===== config.mk =====
export PLATFORM = ihp-sg13g2
export DESIGN_NAME = pipe_stage_buf
export DESIGN_NICKNAME = d
export VERILOG_FILES = /design/src/rtl/pipe_pkg.sv /design/src/rtl/pipe_sat_ctr.sv /design/src/rtl/pipe_stage_buf.sv
export SDC_FILE = /design/constraint.sdc
export NUM_CORES = 1
export LEC_CHECK = 0
export BUFFER_PORTS_ARGS = -buffer_cell sg13g2_buf_2
export CAP_MARGIN = 40
export CORE_MARGIN = 20
export CORE_UTILIZATION = 30
export CTS_BUF_LIST = sg13g2_buf_8
export DETAILED_ROUTE_END_ITERATION = 6
export SLEW_MARGIN = 20
export SYNTH_ARGS = -nofsm -noshare
export SYNTH_HDL_FRONTEND = slang
export SYNTH_SLANG_ARGS = --single-unit

===== constraint.sdc =====
create_clock -name CLK -period 2.1 [get_ports CLK]
set_input_delay 0.42 -clock CLK [delete_from_list [all_inputs] [get_ports CLK]]
set_output_delay 0.42 -clock CLK [all_outputs]
set_load 0.03 [all_outputs]

===== src/rtl/pipe_pkg.sv =====
// Shared types for the generic valid/ready pipeline stage: occupancy, stage FSM state,
// counter word type and the per-stage payload structs packed into DATA_W by the datapath.
package pipe_pkg;

    typedef logic [1:0]  occ_t;
    typedef logic [31:0] word_t;

    typedef enum logic [1:0] {
        EMPTY = 2'd0,
        ONE   = 2'd1,
        FULL  = 2'd2
    } stage_state_t;

    localparam word_t WORD_MAX = 32'hFFFF_FFFF;

    // IF/ID payload: the datapath packs this into a 64-bit stage.
    typedef struct packed {
        word_t pc;
        word_t instr;
    } ifid_t;

    // Saturating increment shared by the performance counters.
    function automatic word_t sat_inc(input word_t value);
        sat_inc = (value == WORD_MAX) ? value : value + 32'd1;
    endfunction

endpackage


===== src/rtl/pipe_sat_ctr.sv =====
// 32-bit saturating event counter with synchronous clear; used for the stage
// performance counters when PIPE_STAGE_PERF_EN is defined.
module pipe_sat_ctr
    import pipe_pkg::*;
(
    input  logic  CLK,
    input  logic  clear,
    input  logic  inc,
    output word_t count
);

    // Count register: clear wins, otherwise saturating increment.
    always_ff @(posedge CLK) begin
        if (clear) begin
            count <= 32'd0;
        end else if (inc) begin
            count <= sat_inc(count);
        end else begin
            count <= count;
        end
    end

endmodule


===== src/rtl/pipe_stage_buf.sv =====
// Generic valid/ready pipeline stage with freeze/flush and optional 2-entry skid buffer.
// Define PIPE_STAGE_PERF_EN to add the stall_cnt/flush_cnt performance counters.
module pipe_stage_buf
    import pipe_pkg::*;
#(
    parameter int DATA_W = 64,
    parameter int SKID   = 1
) (
    input  logic              CLK,
    input  logic              RST,
    input  logic              flush,
    input  logic              freeze,
    input  logic              in_valid,
    output logic              in_ready,
    input  logic [DATA_W-1:0] in_data,
    output logic              out_valid,
    input  logic              out_ready,
    output logic [DATA_W-1:0] out_data,
    output occ_t              occ
`ifdef PIPE_STAGE_PERF_EN
    ,
    output word_t             stall_cnt,
    output word_t             flush_cnt
`endif
);

    logic accept_s;
    logic consume_s;

    assign accept_s  = in_valid & in_ready;
    assign consume_s = out_valid & out_ready;

    generate
        if (SKID != 0) begin : gen_skid
            stage_state_t      state_r;
            stage_state_t      state_nxt_s;
            logic [DATA_W-1:0] main_r;
            logic [DATA_W-1:0] skid_r;
            logic [DATA_W-1:0] main_nxt_s;
            logic [DATA_W-1:0] skid_nxt_s;
            logic              rdy_r;

            // Flush forces ready so the squashed beat is drained; freeze blocks it.
            assign in_ready  = flush | (~freeze & rdy_r);
            assign out_valid = ~flush & ~freeze & (state_r != EMPTY);
            assign out_data  = main_r;
            assign occ       = occ_t'(state_r);

            // Next-state and entry movement; the skid entry only ever refills main.
            always_comb begin
                state_nxt_s = state_r;
                main_nxt_s  = main_r;
                skid_nxt_s  = skid_r;
                if (flush) begin
                    state_nxt_s = EMPTY;
                    main_nxt_s  = '0;
                    skid_nxt_s  = '0;
                end else if (freeze) begin
                    state_nxt_s = state_r;
                end else begin
                    case (state_r)
                        EMPTY: begin
                            if (accept_s) begin
                                state_nxt_s = ONE;
                                main_nxt_s  = in_data;
                            end else begin
                                state_nxt_s = EMPTY;
                            end
                        end
                        ONE: begin
                            if (accept_s && !consume_s) begin
                                state_nxt_s = FULL;
                                skid_nxt_s  = in_data;
                            end else if (consume_s && !accept_s) begin
                                state_nxt_s = EMPTY;
                            end else if (accept_s && consume_s) begin
                                state_nxt_s = ONE;
                                main_nxt_s  = in_data;
                            end else begin
                                state_nxt_s = ONE;
                            end
                        end
                        FULL: begin
                            if (consume_s) begin
                                state_nxt_s = ONE;
                                main_nxt_s  = skid_r;
                            end else begin
                                state_nxt_s = FULL;
                            end
                        end
                        default: begin
                            state_nxt_s = EMPTY;
                            main_nxt_s  = '0;
                            skid_nxt_s  = '0;
                        end
                    endcase
                end
            end

            // State, entries and the registered ready derived from the next occupancy.
            always_ff @(posedge CLK) begin
                if (RST) begin
                    state_r <= EMPTY;
                    main_r  <= '0;
                    skid_r  <= '0;
                    rdy_r   <= 1'b1;
                end else begin
                    state_r <= state_nxt_s;
                    main_r  <= main_nxt_s;
                    skid_r  <= skid_nxt_s;
                    rdy_r   <= (state_nxt_s != FULL);
                end
            end
        end else begin : gen_single
            logic              valid_r;
            logic [DATA_W-1:0] data_r;

            assign in_ready  = flush | (~freeze & (~valid_r | out_ready));
            assign out_valid = ~flush & ~freeze & valid_r;
            assign out_data  = data_r;
            assign occ       = {1'b0, valid_r};

            // Single entry: a new beat replaces a consumed one on the same edge.
            always_ff @(posedge CLK) begin
                if (RST) begin
                    valid_r <= 1'b0;
                    data_r  <= '0;
                end else if (flush) begin
                    valid_r <= 1'b0;
                    data_r  <= '0;
                end else if (freeze) begin
                    valid_r <= valid_r;
                    data_r  <= data_r;
                end else if (accept_s) begin
                    valid_r <= 1'b1;
                    data_r  <= in_data;
                end else if (consume_s) begin
                    valid_r <= 1'b0;
                    data_r  <= data_r;
                end else begin
                    valid_r <= valid_r;
                    data_r  <= data_r;
                end
            end
        end
    endgenerate

`ifdef PIPE_STAGE_PERF_EN
    logic stall_inc_s;

    assign stall_inc_s = (out_valid & ~out_ready) | (freeze & (occ != 2'd0));

    pipe_sat_ctr u_stall_ctr (
        .CLK   (CLK),
        .clear (RST),
        .inc   (stall_inc_s),
        .count (stall_cnt)
    );

    pipe_sat_ctr u_flush_ctr (
        .CLK   (CLK),
        .clear (RST),
        .inc   (flush),
        .count (flush_cnt)
    );
`endif

endmodule


After elaboration in Yosys (flattened, before gate mapping)
Cells that the tools add are included.
{"block": "classes", "n_eq_ne": 9, "mux": 15, "n_bitwise": 9, "n_reduce_logical": 11}
{"cell": "two-way mux 64 bit", "count": 6}
{"cell": "case mux 64 bit (3 select lines)", "count": 1}
{"cell": "case mux 64 bit (2 select lines)", "count": 1}
{"cell": "!= test 2 bit, second input constant", "count": 7}
{"cell": "two-way mux 2 bit", "count": 4}
{"cell": "case mux 2 bit (3 select lines)", "count": 1}
{"cell": "AND reduction 6 bit", "count": 1}
{"cell": "bitwise AND 1 bit", "count": 5}
{"cell": "OR reduction 2 bit", "count": 2}
{"cell": "logical AND 1 bit", "count": 3}
{"cell": "inverter 1 bit", "count": 3}
{"cell": "AND reduction 3 bit", "count": 1}
{"cell": "== test 2 x 1 -> 1 bit, second input constant", "count": 1}
{"cell": "== test 2 bit, second input constant", "count": 1}
{"cell": "zero test 1 bit", "count": 2}
{"cell": "zero test 2 bit", "count": 1}
{"cell": "two-way mux 1 bit", "count": 2}
{"cell": "nonzero test 2 bit", "count": 1}
{"cell": "OR 1 bit", "count": 1}
{"block": "word_totals", "ff_bits": 131, "input_bits": 70, "output_inout_bits": 68, "elab_cells": 48}

Logic depth before layout (Yosys ltp)
Gate-level depths: netlist of run 1.
{"block": "depth", "ltp_word": 12, "ltp_mapped": 8}

Worst setup path after synthesis of run 1
OpenSTA, ideal clock, no wires.
{"block": "synth_timing", "kind": "input-to-reg", "startpoint": "input freeze", "endpoint": "register gen_skid.main_r[0], in the netlist out_data[0]", "arrival_ns": 1.202, "slack_ns": 0.759, "stages": 7, "n_path_buf": 3, "cell_sequence": "buf_16 nand2b_2 a221oi_1 nand2_2 buf_8 buf_16 a221oi_1"}
{"block": "synth_between", "elab_chain_len": 8}
{"item": "start, declared", "line_no": "pipe_stage_buf.sv:12", "text": "input logic freeze,"}
{"item": "inverter 1 bit (no line) (*)"}
{"item": "bitwise AND 1 bit (on tied branches)", "line_no": "pipe_stage_buf.sv:44, pipe_stage_buf.sv:45"}
{"item": "OR 1 bit or bitwise AND 1 bit (tied branches)", "line_no": "pipe_stage_buf.sv:44, pipe_stage_buf.sv:45"}
{"item": "bitwise AND 1 bit (on tied branches)", "line_no": "pipe_stage_buf.sv:30, pipe_stage_buf.sv:31"}
{"item": "zero test 1 bit (on tied branches)", "line_no": "pipe_stage_buf.sv:74, pipe_stage_buf.sv:71"}
{"item": "logical AND 1 bit (on tied branches)", "line_no": "pipe_stage_buf.sv:74, pipe_stage_buf.sv:71"}
{"item": "!= test 2 bit (no line)"}
{"item": "AND reduction 6 bit (no line) (*)"}
{"item": "end signal, assigned", "line_no": "pipe_stage_buf.sv:109", "text": "main_r <= main_nxt_s;"}
{"item": "end, declared", "line_no": "pipe_stage_buf.sv:37", "text": "logic [DATA_W-1:0] main_r;"}
Every way passes the cells marked *; elsewhere a longest branch is shown, timed or not.
A chain may end at the register's enable or synchronous reset.

Final worst setup path of run 1
{"block": "layout_timing", "startpoint": "register gen_skid.state_r[1], in the netlist occ[1]", "endpoint": "register gen_skid.main_r[14], in the netlist out_data[14]"}
{"block": "layout_between", "elab_chain_len": 7}
{"item": "start, declared", "line_no": "pipe_stage_buf.sv:35", "text": "stage_state_t state_r;"}
{"item": "start signal, assigned", "line_no": "pipe_stage_buf.sv:108", "text": "state_r <= state_nxt_s;"}
{"item": "nonzero test 2 bit", "line_no": "pipe_stage_buf.sv:45", "text": "assign out_valid = ~flush & ~freeze & (state_r != EMPTY);"}
{"item": "bitwise AND 1 bit", "line_no": "pipe_stage_buf.sv:45"}
{"item": "bitwise AND 1 bit", "line_no": "pipe_stage_buf.sv:31", "text": "assign consume_s = out_valid & out_ready;"}
{"item": "zero test 1 bit", "line_no": "pipe_stage_buf.sv:71", "text": "if (accept_s && !consume_s) begin"}
{"item": "logical AND 1 bit", "line_no": "pipe_stage_buf.sv:71"}
{"item": "!= test 2 bit (no line)"}
{"item": "AND reduction 6 bit (no line)"}
Several ways; a longest one is shown, not always the timed one.

==> impl_metrics.toml, run 1 <==
[cells_and_area]
ff_latch_area_mm2 = 0.006418
area_delta_synth_final_pct = 27.23
fillers = 2543
multiInputGateArea_mm2 = 0.004282
final_nets = 1133
instances_no_fill = 1064
final_util_pct = 39.10
post_route_cells_drive_above_1_share_pct = 19.36
n_antenna_cell = 0

[power_and_ir_drop]
power_frac_seq_pct = 54.3
leakage_uw = 1.562
swShare_pct = 16.95
peakVddDrop_mv = 6.933
power_frac_clock_pct = 40.2
power.density_mw_per_mm2 = 411.5
total_power_uw = 6345
p_switching_uw = 1075
combPwrFrac_pct = 5.5
intPower_uw = 5269

[clock_network]
cts_setup_buffers = 0
clk_pin_slew_ps = 30
cts_inserted_buffers = 49
cts.sinks = 131
postCtsHoldBufs = 0
htreeDepth = 5
cts_tree = "built"
worstSkewPairLatency_ps = 300
root_buffer = "buf_8"
clk_path_buf_depth = 3
cts_resized = 0

[die]
dieHeight_um = 241.0
core-area_mm2 = 0.03944
die-width_um = 241.0
start_util_pct = 30.73
rows = 52
tapCellCount = 0
io_pins = 138
dieArea_mm2 = 0.05807

[place]
place_ws_ps = 320.9
gp_congestion = 0.5049
io_buffers = 137
dp_hpwl_um = 22530
dp_cells = 1012

[timing]
fin_crit_ps = 1528
setup_viol = 0
skew_ps = 5.002
tightestPinTransition_ps = 272.4
drv_fanout = 1
finalCritPeriodShare_pct = 72.76
maxSlewHeadroom_pct = 89.14
layout_setup_ws_ps = 572.0
hold_viol = 0
clock.fmax_ghz = 0.6545
rsz0062_at_grt = "false"
drv_slew = 0
tns_ps = 0

[worst_setup_path]
r2r-end = "out_data[14]$_SDFFE_PP0P_"
crit_arrival_ps = 1690
endpoint = "out_data[14]$_SDFFE_PP0P_"
regToRegStartpoint = "occ[1]$_SDFF_PP0_"
cp-start-kind = "flop"
criticalPathCategory = "flop to flop"
critPathCaptureType = "flop"
reg2reg_depth = 7
required_ps = 2270
path_max_fanout = 8
r2r_slack_ps = 570
startpoint = "occ[1]$_SDFF_PP0_"

[yosys]
synth_area_leaders = "dfrbpq_1 53%, nand3_1 9.7%, a221oi_1 8.0%, a22oi_1 5.9%, a21oi_1 5.1%"
synthFlopType = "dfrbpq_1"
yosysMostFrequentCell = "dfrbpq_1"
avgSynthCellArea_um2 = 17.36
ys_seq_area_share_pct = 52.97
syn_area_mm2 = 0.01212
ys_ff_latch = 131
yosysTopAreaCellShare_pct = 52.97
syn_inst = 698
yosysWarnings = 1
synth_common_cells = "131 x dfrbpq_1, 129 x nand3_1, 68 x a21oi_1, 68 x inv_1, 67 x a221oi_1"
synth.distinct_cells = 24
yosysTopAreaCell = "dfrbpq_1"

[detailed_routing]
drt-pass1-iter-count = 4
drc = 0
vias_per_cell = 5.870
wl_metal2_um = 15600
wl_metal4_um = 748
vias = 6246
drt-initial-drc-count = 508
wl_per_cell_um = 27.10
finalWirelength_um = 28840
wl_metal3_um = 12460
antenna_left = 0

[flow_run]
maxCapViolations = 0

[global_route]
grt-ovfl-total = 0
grt_pass1_wl_um = 43870
grt_util_metal4_pct = 0.04503
antenna_found_initial = 0
grt.metal2_usage_pct = 16.59
gr-usage-metal3_pct = 10.18
grt_max_degree = 17
grt-busiest-layer = "Metal2"
grt_pass1_vias = 6443
grtUsageTotal_pct = 6.529

[hold_path]
min_path_type = "flop to flop"
holdPathStages = 2

[run_status]
violations = "fanout limit"
status = "complete, but fails checks"
[cell type report]
class	count	area share, %
multi-input combinational	416	27.77
clock buffer	49	7.496
inverter	68	2.401
tie	131	6.166
clock inverter	3	0.1059
sequential	131	41.62
timing repair buffer	266	14.44
[metal layers]
| metal | vias up | part of all wire [%] |
|---|---|---|
| Metal1 | 3234 | - |
| Metal2 | 2874 | 54 |
| Metal3 | 135 | 43 |
| Metal4 | 3 | 2.6 |
| Metal5 | - | 0.073 |
[state kept, by name (all words and copies together) (netlist names)]
name             cells
gen_skid.skid_r     64
out_data            64
occ                  2
gen_skid.rdy_r       1
[worst max-delay path: stages (launching register included)]
cell and delay (ps):
dfrbpq_1 180, buf_1 170, nor2b_1 100, a221oi_1 230
nor2b_2 330, buf_2 170, buf_2 130, a221oi_1 90
[cells by family (layout without fill, tap and decap cells)]
family / after synthesis / after routing / share of synthesized area (%)
AND/OR/NAND/NOR: 213 / 213 / 16.08
AO/OA/AOI/OAI: 203 / 203 / 19.24
buffers and inverters: 150 / 386 / 11.65
flip-flops: 131 / 131 / 52.97
other: 1 / 131 / 0.05990
[stage by stage]
step	instance area (um^2)	hold WS, ps
after floorplan	13060	280.9
after global placement	14250	288.6
after detailed placement	14250	292.4
after CTS	15420	280.9
after global routing	15420	282.4
final	15420	294.7
[worst min-delay path by stage]
stage	start	end	slack [ps]
floorplan	gen_skid.skid_r[0]$_SDFFE_PP0P_	gen_skid.skid_r[0]$_SDFFE_PP0P_	280
global placement	gen_skid.skid_r[44]$_SDFFE_PP0P_	gen_skid.skid_r[44]$_SDFFE_PP0P_	290
detailed placement	gen_skid.skid_r[32]$_SDFFE_PP0P_	gen_skid.skid_r[32]$_SDFFE_PP0P_	290
CTS	in_data[4]	gen_skid.skid_r[4]$_SDFFE_PP0P_	280
global route	in_data[47]	gen_skid.skid_r[47]$_SDFFE_PP0P_	280
finish	gen_skid.skid_r[4]$_SDFFE_PP0P_	gen_skid.skid_r[4]$_SDFFE_PP0P_	290
[power by group through the flow]
| stage | clock network, uW | logic [uW] | registers [uW] |
|---|---|---|---|
| global route | 2710 | 385 | 3450 |
| detailed placement | 0 | 344 | 3470 |
| global placement | 0 | 344 | 3470 |
| floorplan | 0 | 204 | 3500 |
| CTS | 2590 | 345 | 3440 |
| finish | 2550 | 348 | 3440 |
[placed cells by master (no fill, tap or decap), types with 5 or more instances in the layout]
| master | instances |
|---|---|
| a21oi_1 | 68 |
| a221oi_1 | 67 |
| a22oi_1 | 66 |
| buf_1 | 114 |
| buf_2 | 150 |
| buf_8 | 50 |
| dfrbpq_1 | 131 |
| inv_1 | 71 |
| nand3_1 | 129 |
| nor2_1 | 5 |
| or2_1 | 65 |
| tiehi | 131 |
Note: power is estimated with default switching activity, not from simulation.
==> inputs of run 2 (changes only) <==
--- a/config.mk
+++ b/config.mk
@@ -5,6 +5,7 @@
 export SDC_FILE = /design/constraint.sdc
 export NUM_CORES = 1
 export LEC_CHECK = 0
+export ABC_AREA = 1
 export BUFFER_PORTS_ARGS = -buffer_cell sg13g2_buf_2
 export CAP_MARGIN = 40
 export CORE_MARGIN = 20
==> constraint.sdc (replaced) <==
create_clock -name CLK -period 1.29 [get_ports CLK]
set_input_delay 0.258 -clock CLK [delete_from_list [all_inputs] [get_ports CLK]]
set_output_delay 0.258 -clock CLK [all_outputs]
set_load 0.03 [all_outputs]
==> impl_metrics.toml, run 2 <==
[worst_setup_path]
path_max_fanout = 8
reg2reg_depth = 11
critPathTopFamily = "buffers and inverters"
cp-start-kind = "flop"
worstPathCellList = "inv_4 > nand2_2 > nand3_1 > buf_4 > nand2_1 > nand2_2 > nand2_2 > buf_4 > buf_4 > a21oi_2 > nor3_2"
criticalPathCategory = "flop to flop"
regToRegStartpoint = "occ[1]$_SDFF_PP0_"
r2r-end = "gen_skid.skid_r[19]$_SDFFE_PP0P_"
critPathCaptureType = "flop"
slowest_delay_ps = 190
slowest_stage = "dfrbpq_2"
required_ps = 1470
worst-path-buf-inv = 4
crit_arrival_ps = 1370
r2r_slack_ps = 100
startpoint = "occ[1]$_SDFF_PP0_"

[yosys]
yosysTopAreaCell = "dfrbpq_1"
ys_seq_area_share_pct = 44.75
synthFlopType = "dfrbpq_1"
ys_ff_latch = 131
avgSynthCellArea_um2 = 17.01
yosysWarnings = 1
yosysMostFrequentCell = "nand2_2"
synth.distinct_cells = 25
syn_inst = 843
yosysTopAreaCellShare_pct = 44.75
syn_area_mm2 = 0.01434
synth_area_leaders = "dfrbpq_1 45%, nand2_2 14%, nor3_2 6.8%, nor2b_2 5.4%, buf_16 4.1%"
synth_common_cells = "185 x nand2_2, 131 x dfrbpq_1, 75 x nor2_1"

[clock_network]
cts_tree = "built"
clk_pin_slew_ps = 20
htreeDepth = 5
clk_path_buf_depth = 3
cts_inserted_buffers = 49
root_buffer = "buf_8"
cts.sinks = 131
postCtsHoldBufs = 0
worstSkewPairLatency_ps = 310

[detailed_routing]
vias = 5985
wl_per_cell_um = 23.97
vias_per_cell = 4.870
drc = 0
finalWirelength_um = 29460
drt-initial-drc-count = 230
antenna_left = 0
drt-pass1-iter-count = 4

[hold_path]
hold_end = "occ[0]$_SDFF_PP0_"
min_path_type = "input pin to flop"
holdPathStages = 2
min_from = "RST"

[timing]
drv_fanout = 1
hold_viol = 0
rsz0062_at_grt = "true"
drv_slew = 0
maxSlewHeadroom_pct = 90.43
clock.fmax_ghz = 0.8398
finalCritPeriodShare_pct = 92.31
fin_crit_ps = 1191
skew_ps = 11.86
setup_viol = 0
tightestPinTransition_ps = 239.9

[power_and_ir_drop]
total_power_uw = 10940
peakVddDrop_mv = 15.35
power.density_mw_per_mm2 = 601.2
leakage_uw = 1.914

[place]
io_buffers = 137
dp_cells = 1174
gp_congestion = 0.5078
dp_hpwl_um = 22910

[run_status]
status = "complete, but fails checks"
violations = "fanout limit"

[cells_and_area]
n_antenna_cell = 0
fillers = 3033
final_cell_mix = "185 x nand2_2, 166 x buf_2, 131 x tiehi"
instances_no_fill = 1229
final_nets = 1298
post_route_cells_drive_above_1_share_pct = 51.51
final_common_cell = "nand2_2"
area_delta_synth_final_pct = 26.92

[die]
tapCellCount = 0
core-area_mm2 = 0.04706
dieArea_mm2 = 0.06690
rows = 57
start_util_pct = 30.48
io_pins = 138
dieHeight_um = 258.7
die-width_um = 258.7

[global_route]
grt_pass1_wl_um = 44600
grt_pass1_vias = 6524
grt-ovfl-total = 0
grt_max_degree = 17
antenna_found_initial = 0
grtUsageTotal_pct = 5.875

[flow_run]
maxCapViolations = 0
[run 2: worst max path at each step]
stage | slack [ps] | end | cells past startpoint
6_report | 100 | gen_skid.skid_r[19]$_SDFFE_PP0P_ | 11
5_1_grt | -10 | out_data[41]$_SDFFE_PP0P_ | 11
2_1_floorplan | 110 | out_data[13]$_SDFFE_PP0P_ | 11
3_3_place_gp | -100 | out_data[19]$_SDFFE_PP0P_ | 10
4_1_cts | 10 | out_data[38]$_SDFFE_PP0P_ | 11
3_5_place_dp | -130 | out_data[36]$_SDFFE_PP0P_ | 10
[run 2: worst register-to-register path: cells and delay by family (launching register included)]
family	cells	stage delay (ps)
DFF	1	190
buffers and inverters	4	450
AOI/OAI and AO/OA	1	50
and+or+nand+nor	6	370
[run 2: per-layer routing]
layer	wire length (um)	up-vias	GRT usage [%]
Metal1	-	3382	-
Metal3	13470	21	10.00
Metal4	81	0	0
Metal2	15910	2582	13.87
Metal5	0	-	0
[run 2: final cells by class]
class	count	area, um^2	share of cell area [%]
clock buffers	49	1156	6.349
repair buffers	262	2907	15.97
multi-input cells	581	6349	34.87
flip-flops and latches	131	6419	35.26
clock inverters	3	16.33	0.08970
inverters	72	406.4	2.233
tie cells	131	950.7	5.223
[run 2: per-stage QoR]
| stage | setup WS [ps] | setup TNS [ps] | hold WS [ps] | cell area [um^2] | util [%] |
|---|---|---|---|---|---|
| 2_1_floorplan | 111.5 | 0 | 290.0 | 15290 | - |
| 3_3_place_gp | -95.95 | -5546 | 298.8 | 16830 | 35.76 |
| 3_5_place_dp | -130.2 | -8738 | 302.7 | 16830 | 35.76 |
| 4_1_cts | 11.35 | 0 | 58.24 | 18020 | 38.28 |
| 5_1_grt | -12.70 | -57.02 | 40.13 | 18200 | 38.69 |
| 6_report | 99.21 | 0 | 82.53 | 18200 | 38.69 |
[run 2: kinds of logic (layout without fill, tap and decap cells)]
family | after synthesis | after routing | share of synthesized area, %
compound gates | 96 | 96 | 7.356
buf+inv | 130 | 386 | 10.97
flops | 131 | 131 | 44.75
other cells | 1 | 131 | 0.05060
simple gates | 485 | 485 | 36.88
[run 2: timing repair]
| action | CTS | global route |
|---|---|---|
| endpoints found under the setup margin | 64 | 90 |
| gates resized for setup | 1 | 27 |
| pin swaps | 1 | 2 |
| cloned | 0 | 0 |
| setup buffers | 1 | 3 |
[run 2: where the power goes]
part           switching [uW]  total (uW)  internal, uW
Sequential               29.3        5650          5630
Clock                    1420        4200          2780
Combinational             610        1090           482
==> inputs of run 3 (changes only) <==
==> constraint.sdc (replaced) <==
create_clock -name CLK -period 1.4 [get_ports CLK]
set_input_delay 0.28 -clock CLK [delete_from_list [all_inputs] [get_ports CLK]]
set_output_delay 0.28 -clock CLK [all_outputs]
set_load 0.03 [all_outputs]
==> impl_metrics.toml, run 3 (synthesis results as in run 2) <==
[place]
gp_congestion = 0.5092
place_ws_ps = -58.18
dp_hpwl_um = 22490
io_buffers = 137

[worst_setup_path]
critPathTopFamily = "simple AND/OR/NAND/NOR gates"
slowest_stage = "dfrbpq_2"
r2r-end = "out_data[41]$_SDFFE_PP0P_"
r2r_slack_ps = 130
slowest_delay_ps = 210
path_max_fanout = 6
regToRegStartpoint = "occ[1]$_SDFF_PP0_"
cp-start-kind = "flop"
crit_arrival_ps = 1450
reg2reg_depth = 11
criticalPathCategory = "flop to flop"
worstPathCellList = "inv_4 > nand2_2 > nand3_1 > nand3_1 > nand3_1 > buf_4 > buf_4 > buf_2 > nand2_2 > nand2_2 > nor2b_2"
required_ps = 1580
critPathCaptureType = "flop"
worst-path-buf-inv = 4

[global_route]
grt_pass1_wl_um = 43670
grt-ovfl-total = 0
antenna_found_initial = 0
grt_max_degree = 17
grt_pass1_vias = 6535
grtUsageTotal_pct = 5.719

[timing]
hold_viol = 0
layout_setup_ws_ps = 128.9
drv_slew = 0
clock.fmax_ghz = 0.7867
skew_ps = 13.50
tightestPinTransition_ps = 253.6
drv_fanout = 1
setup_viol = 0
whs_ps = 116.1
maxSlewHeadroom_pct = 89.89
fin_crit_ps = 1271
finalCritPeriodShare_pct = 90.79
rsz0062_at_grt = "false"

[cells_and_area]
final_nets = 1283
final_cell_mix = "185 x nand2_2, 160 x buf_2, 131 x tiehi"
area_delta_synth_final_pct = 24.93
n_antenna_cell = 0
post_route_cells_drive_above_1_share_pct = 51.48
final_common_cell = "nand2_2"

[detailed_routing]
drc = 0
antenna_left = 0
finalWirelength_um = 28590
drt-pass1-iter-count = 4
drt-initial-drc-count = 137
vias_per_cell = 4.939
wl_per_cell_um = 23.55
vias = 5996

[power_and_ir_drop]
combPwrFrac_pct = 9.6
intPower_uw = 8154
power_frac_clock_pct = 38.3
power_frac_seq_pct = 52.2
swShare_pct = 18.38
leakage_uw = 1.919
power.density_mw_per_mm2 = 557.7
p_switching_uw = 1837
peakVddDrop_mv = 8.953

[clock_network]
clk_pin_slew_ps = 20
worstSkewPairLatency_ps = 310
htreeDepth = 5
postCtsHoldBufs = 0
cts_inserted_buffers = 49
root_buffer = "buf_8"
cts_tree = "built"
cts.sinks = 131
clk_path_buf_depth = 3

[hold_path]
min_from = "RST"
min_path_type = "input pin to flop"
hold_end = "occ[0]$_SDFF_PP0_"
holdPathStages = 2

[run_status]
status = "complete, but fails checks"
violations = "fanout limit"

[die]
dieHeight_um = 258.7
core-area_mm2 = 0.04706
io_pins = 138
die-width_um = 258.7
start_util_pct = 30.48
dieArea_mm2 = 0.06690
rows = 57
tapCellCount = 0

[flow_run]
maxCapViolations = 0
## run 3: changes by cell type in the layout (fill, tap and decap cells not counted), sizes merged
cell / delta
buf: -15
## run 3: worst max-delay path by stage
stage | startpoint | end | slack [ps] | depth (start not counted)
5_1_grt | occ[0]$_SDFF_PP0_ | out_data[57]$_SDFFE_PP0P_ | 10 | 11
3_3_place_gp | flush | out_data[40]$_SDFFE_PP0P_ | 10 | 10
3_5_place_dp | flush | out_data[41]$_SDFFE_PP0P_ | -60 | 10
6_report | occ[1]$_SDFF_PP0_ | out_data[41]$_SDFFE_PP0P_ | 130 | 11
4_1_cts | occ[1]$_SDFF_PP0_ | out_data[41]$_SDFFE_PP0P_ | 20 | 10
2_1_floorplan | occ[1]$_SDFF_PP0_ | out_data[13]$_SDFFE_PP0P_ | 220 | 11
## run 3: layout make-up
cell class	instances	area (um^2)
tie cells	131	950.7
inverters	72	406.4
clock inverters	3	16.33
clock buffers	49	1156
flip-flops and latches	131	6421
fillers	3068	29140
multi-input cells	581	6345
repair buffers	247	2624
## run 3: timing repair
item,4_1_cts,5_1_grt
endpoints found under the setup margin,1,57
setup buffers,0,1
cloned,0,0
resized for setup,2,2
pin swaps,0,1
## run 3: power groups by stage
stage	clock network [uW]	registers [uW]	logic [uW]
after floorplan	0	5310	661
after global placement	0	5250	955
after detailed placement	0	5250	960
after CTS	3900	5210	965
after global routing	4090	5220	1050
final	3820	5210	957
## run 3: metal layers
metal   up-vias  track usage [%]  wire length, um
Metal1     3354                -                -
Metal2     2616            13.27            15190
Metal3       26            9.918            13300
Metal4        0                0              102
Metal5        -                0                0
## run 3: through the flow
| step | TNS (ps) | instances | total power (uW) | instance area, um^2 | util [%] |
|---|---|---|---|---|---|
| final | 0 | 1214 | 9993 | 17920 | 38.08 |
| after global routing | 0 | 1214 | 10360 | 17920 | 38.08 |
| after CTS | 0 | 1213 | 10080 | 17900 | 38.04 |
| after detailed placement | -1339 | 1161 | 6212 | 16730 | 35.54 |
| after global placement | 0 | 1160 | 6206 | 16720 | 35.53 |
| after floorplan | 0 | 973 | 5966 | 15290 | - |
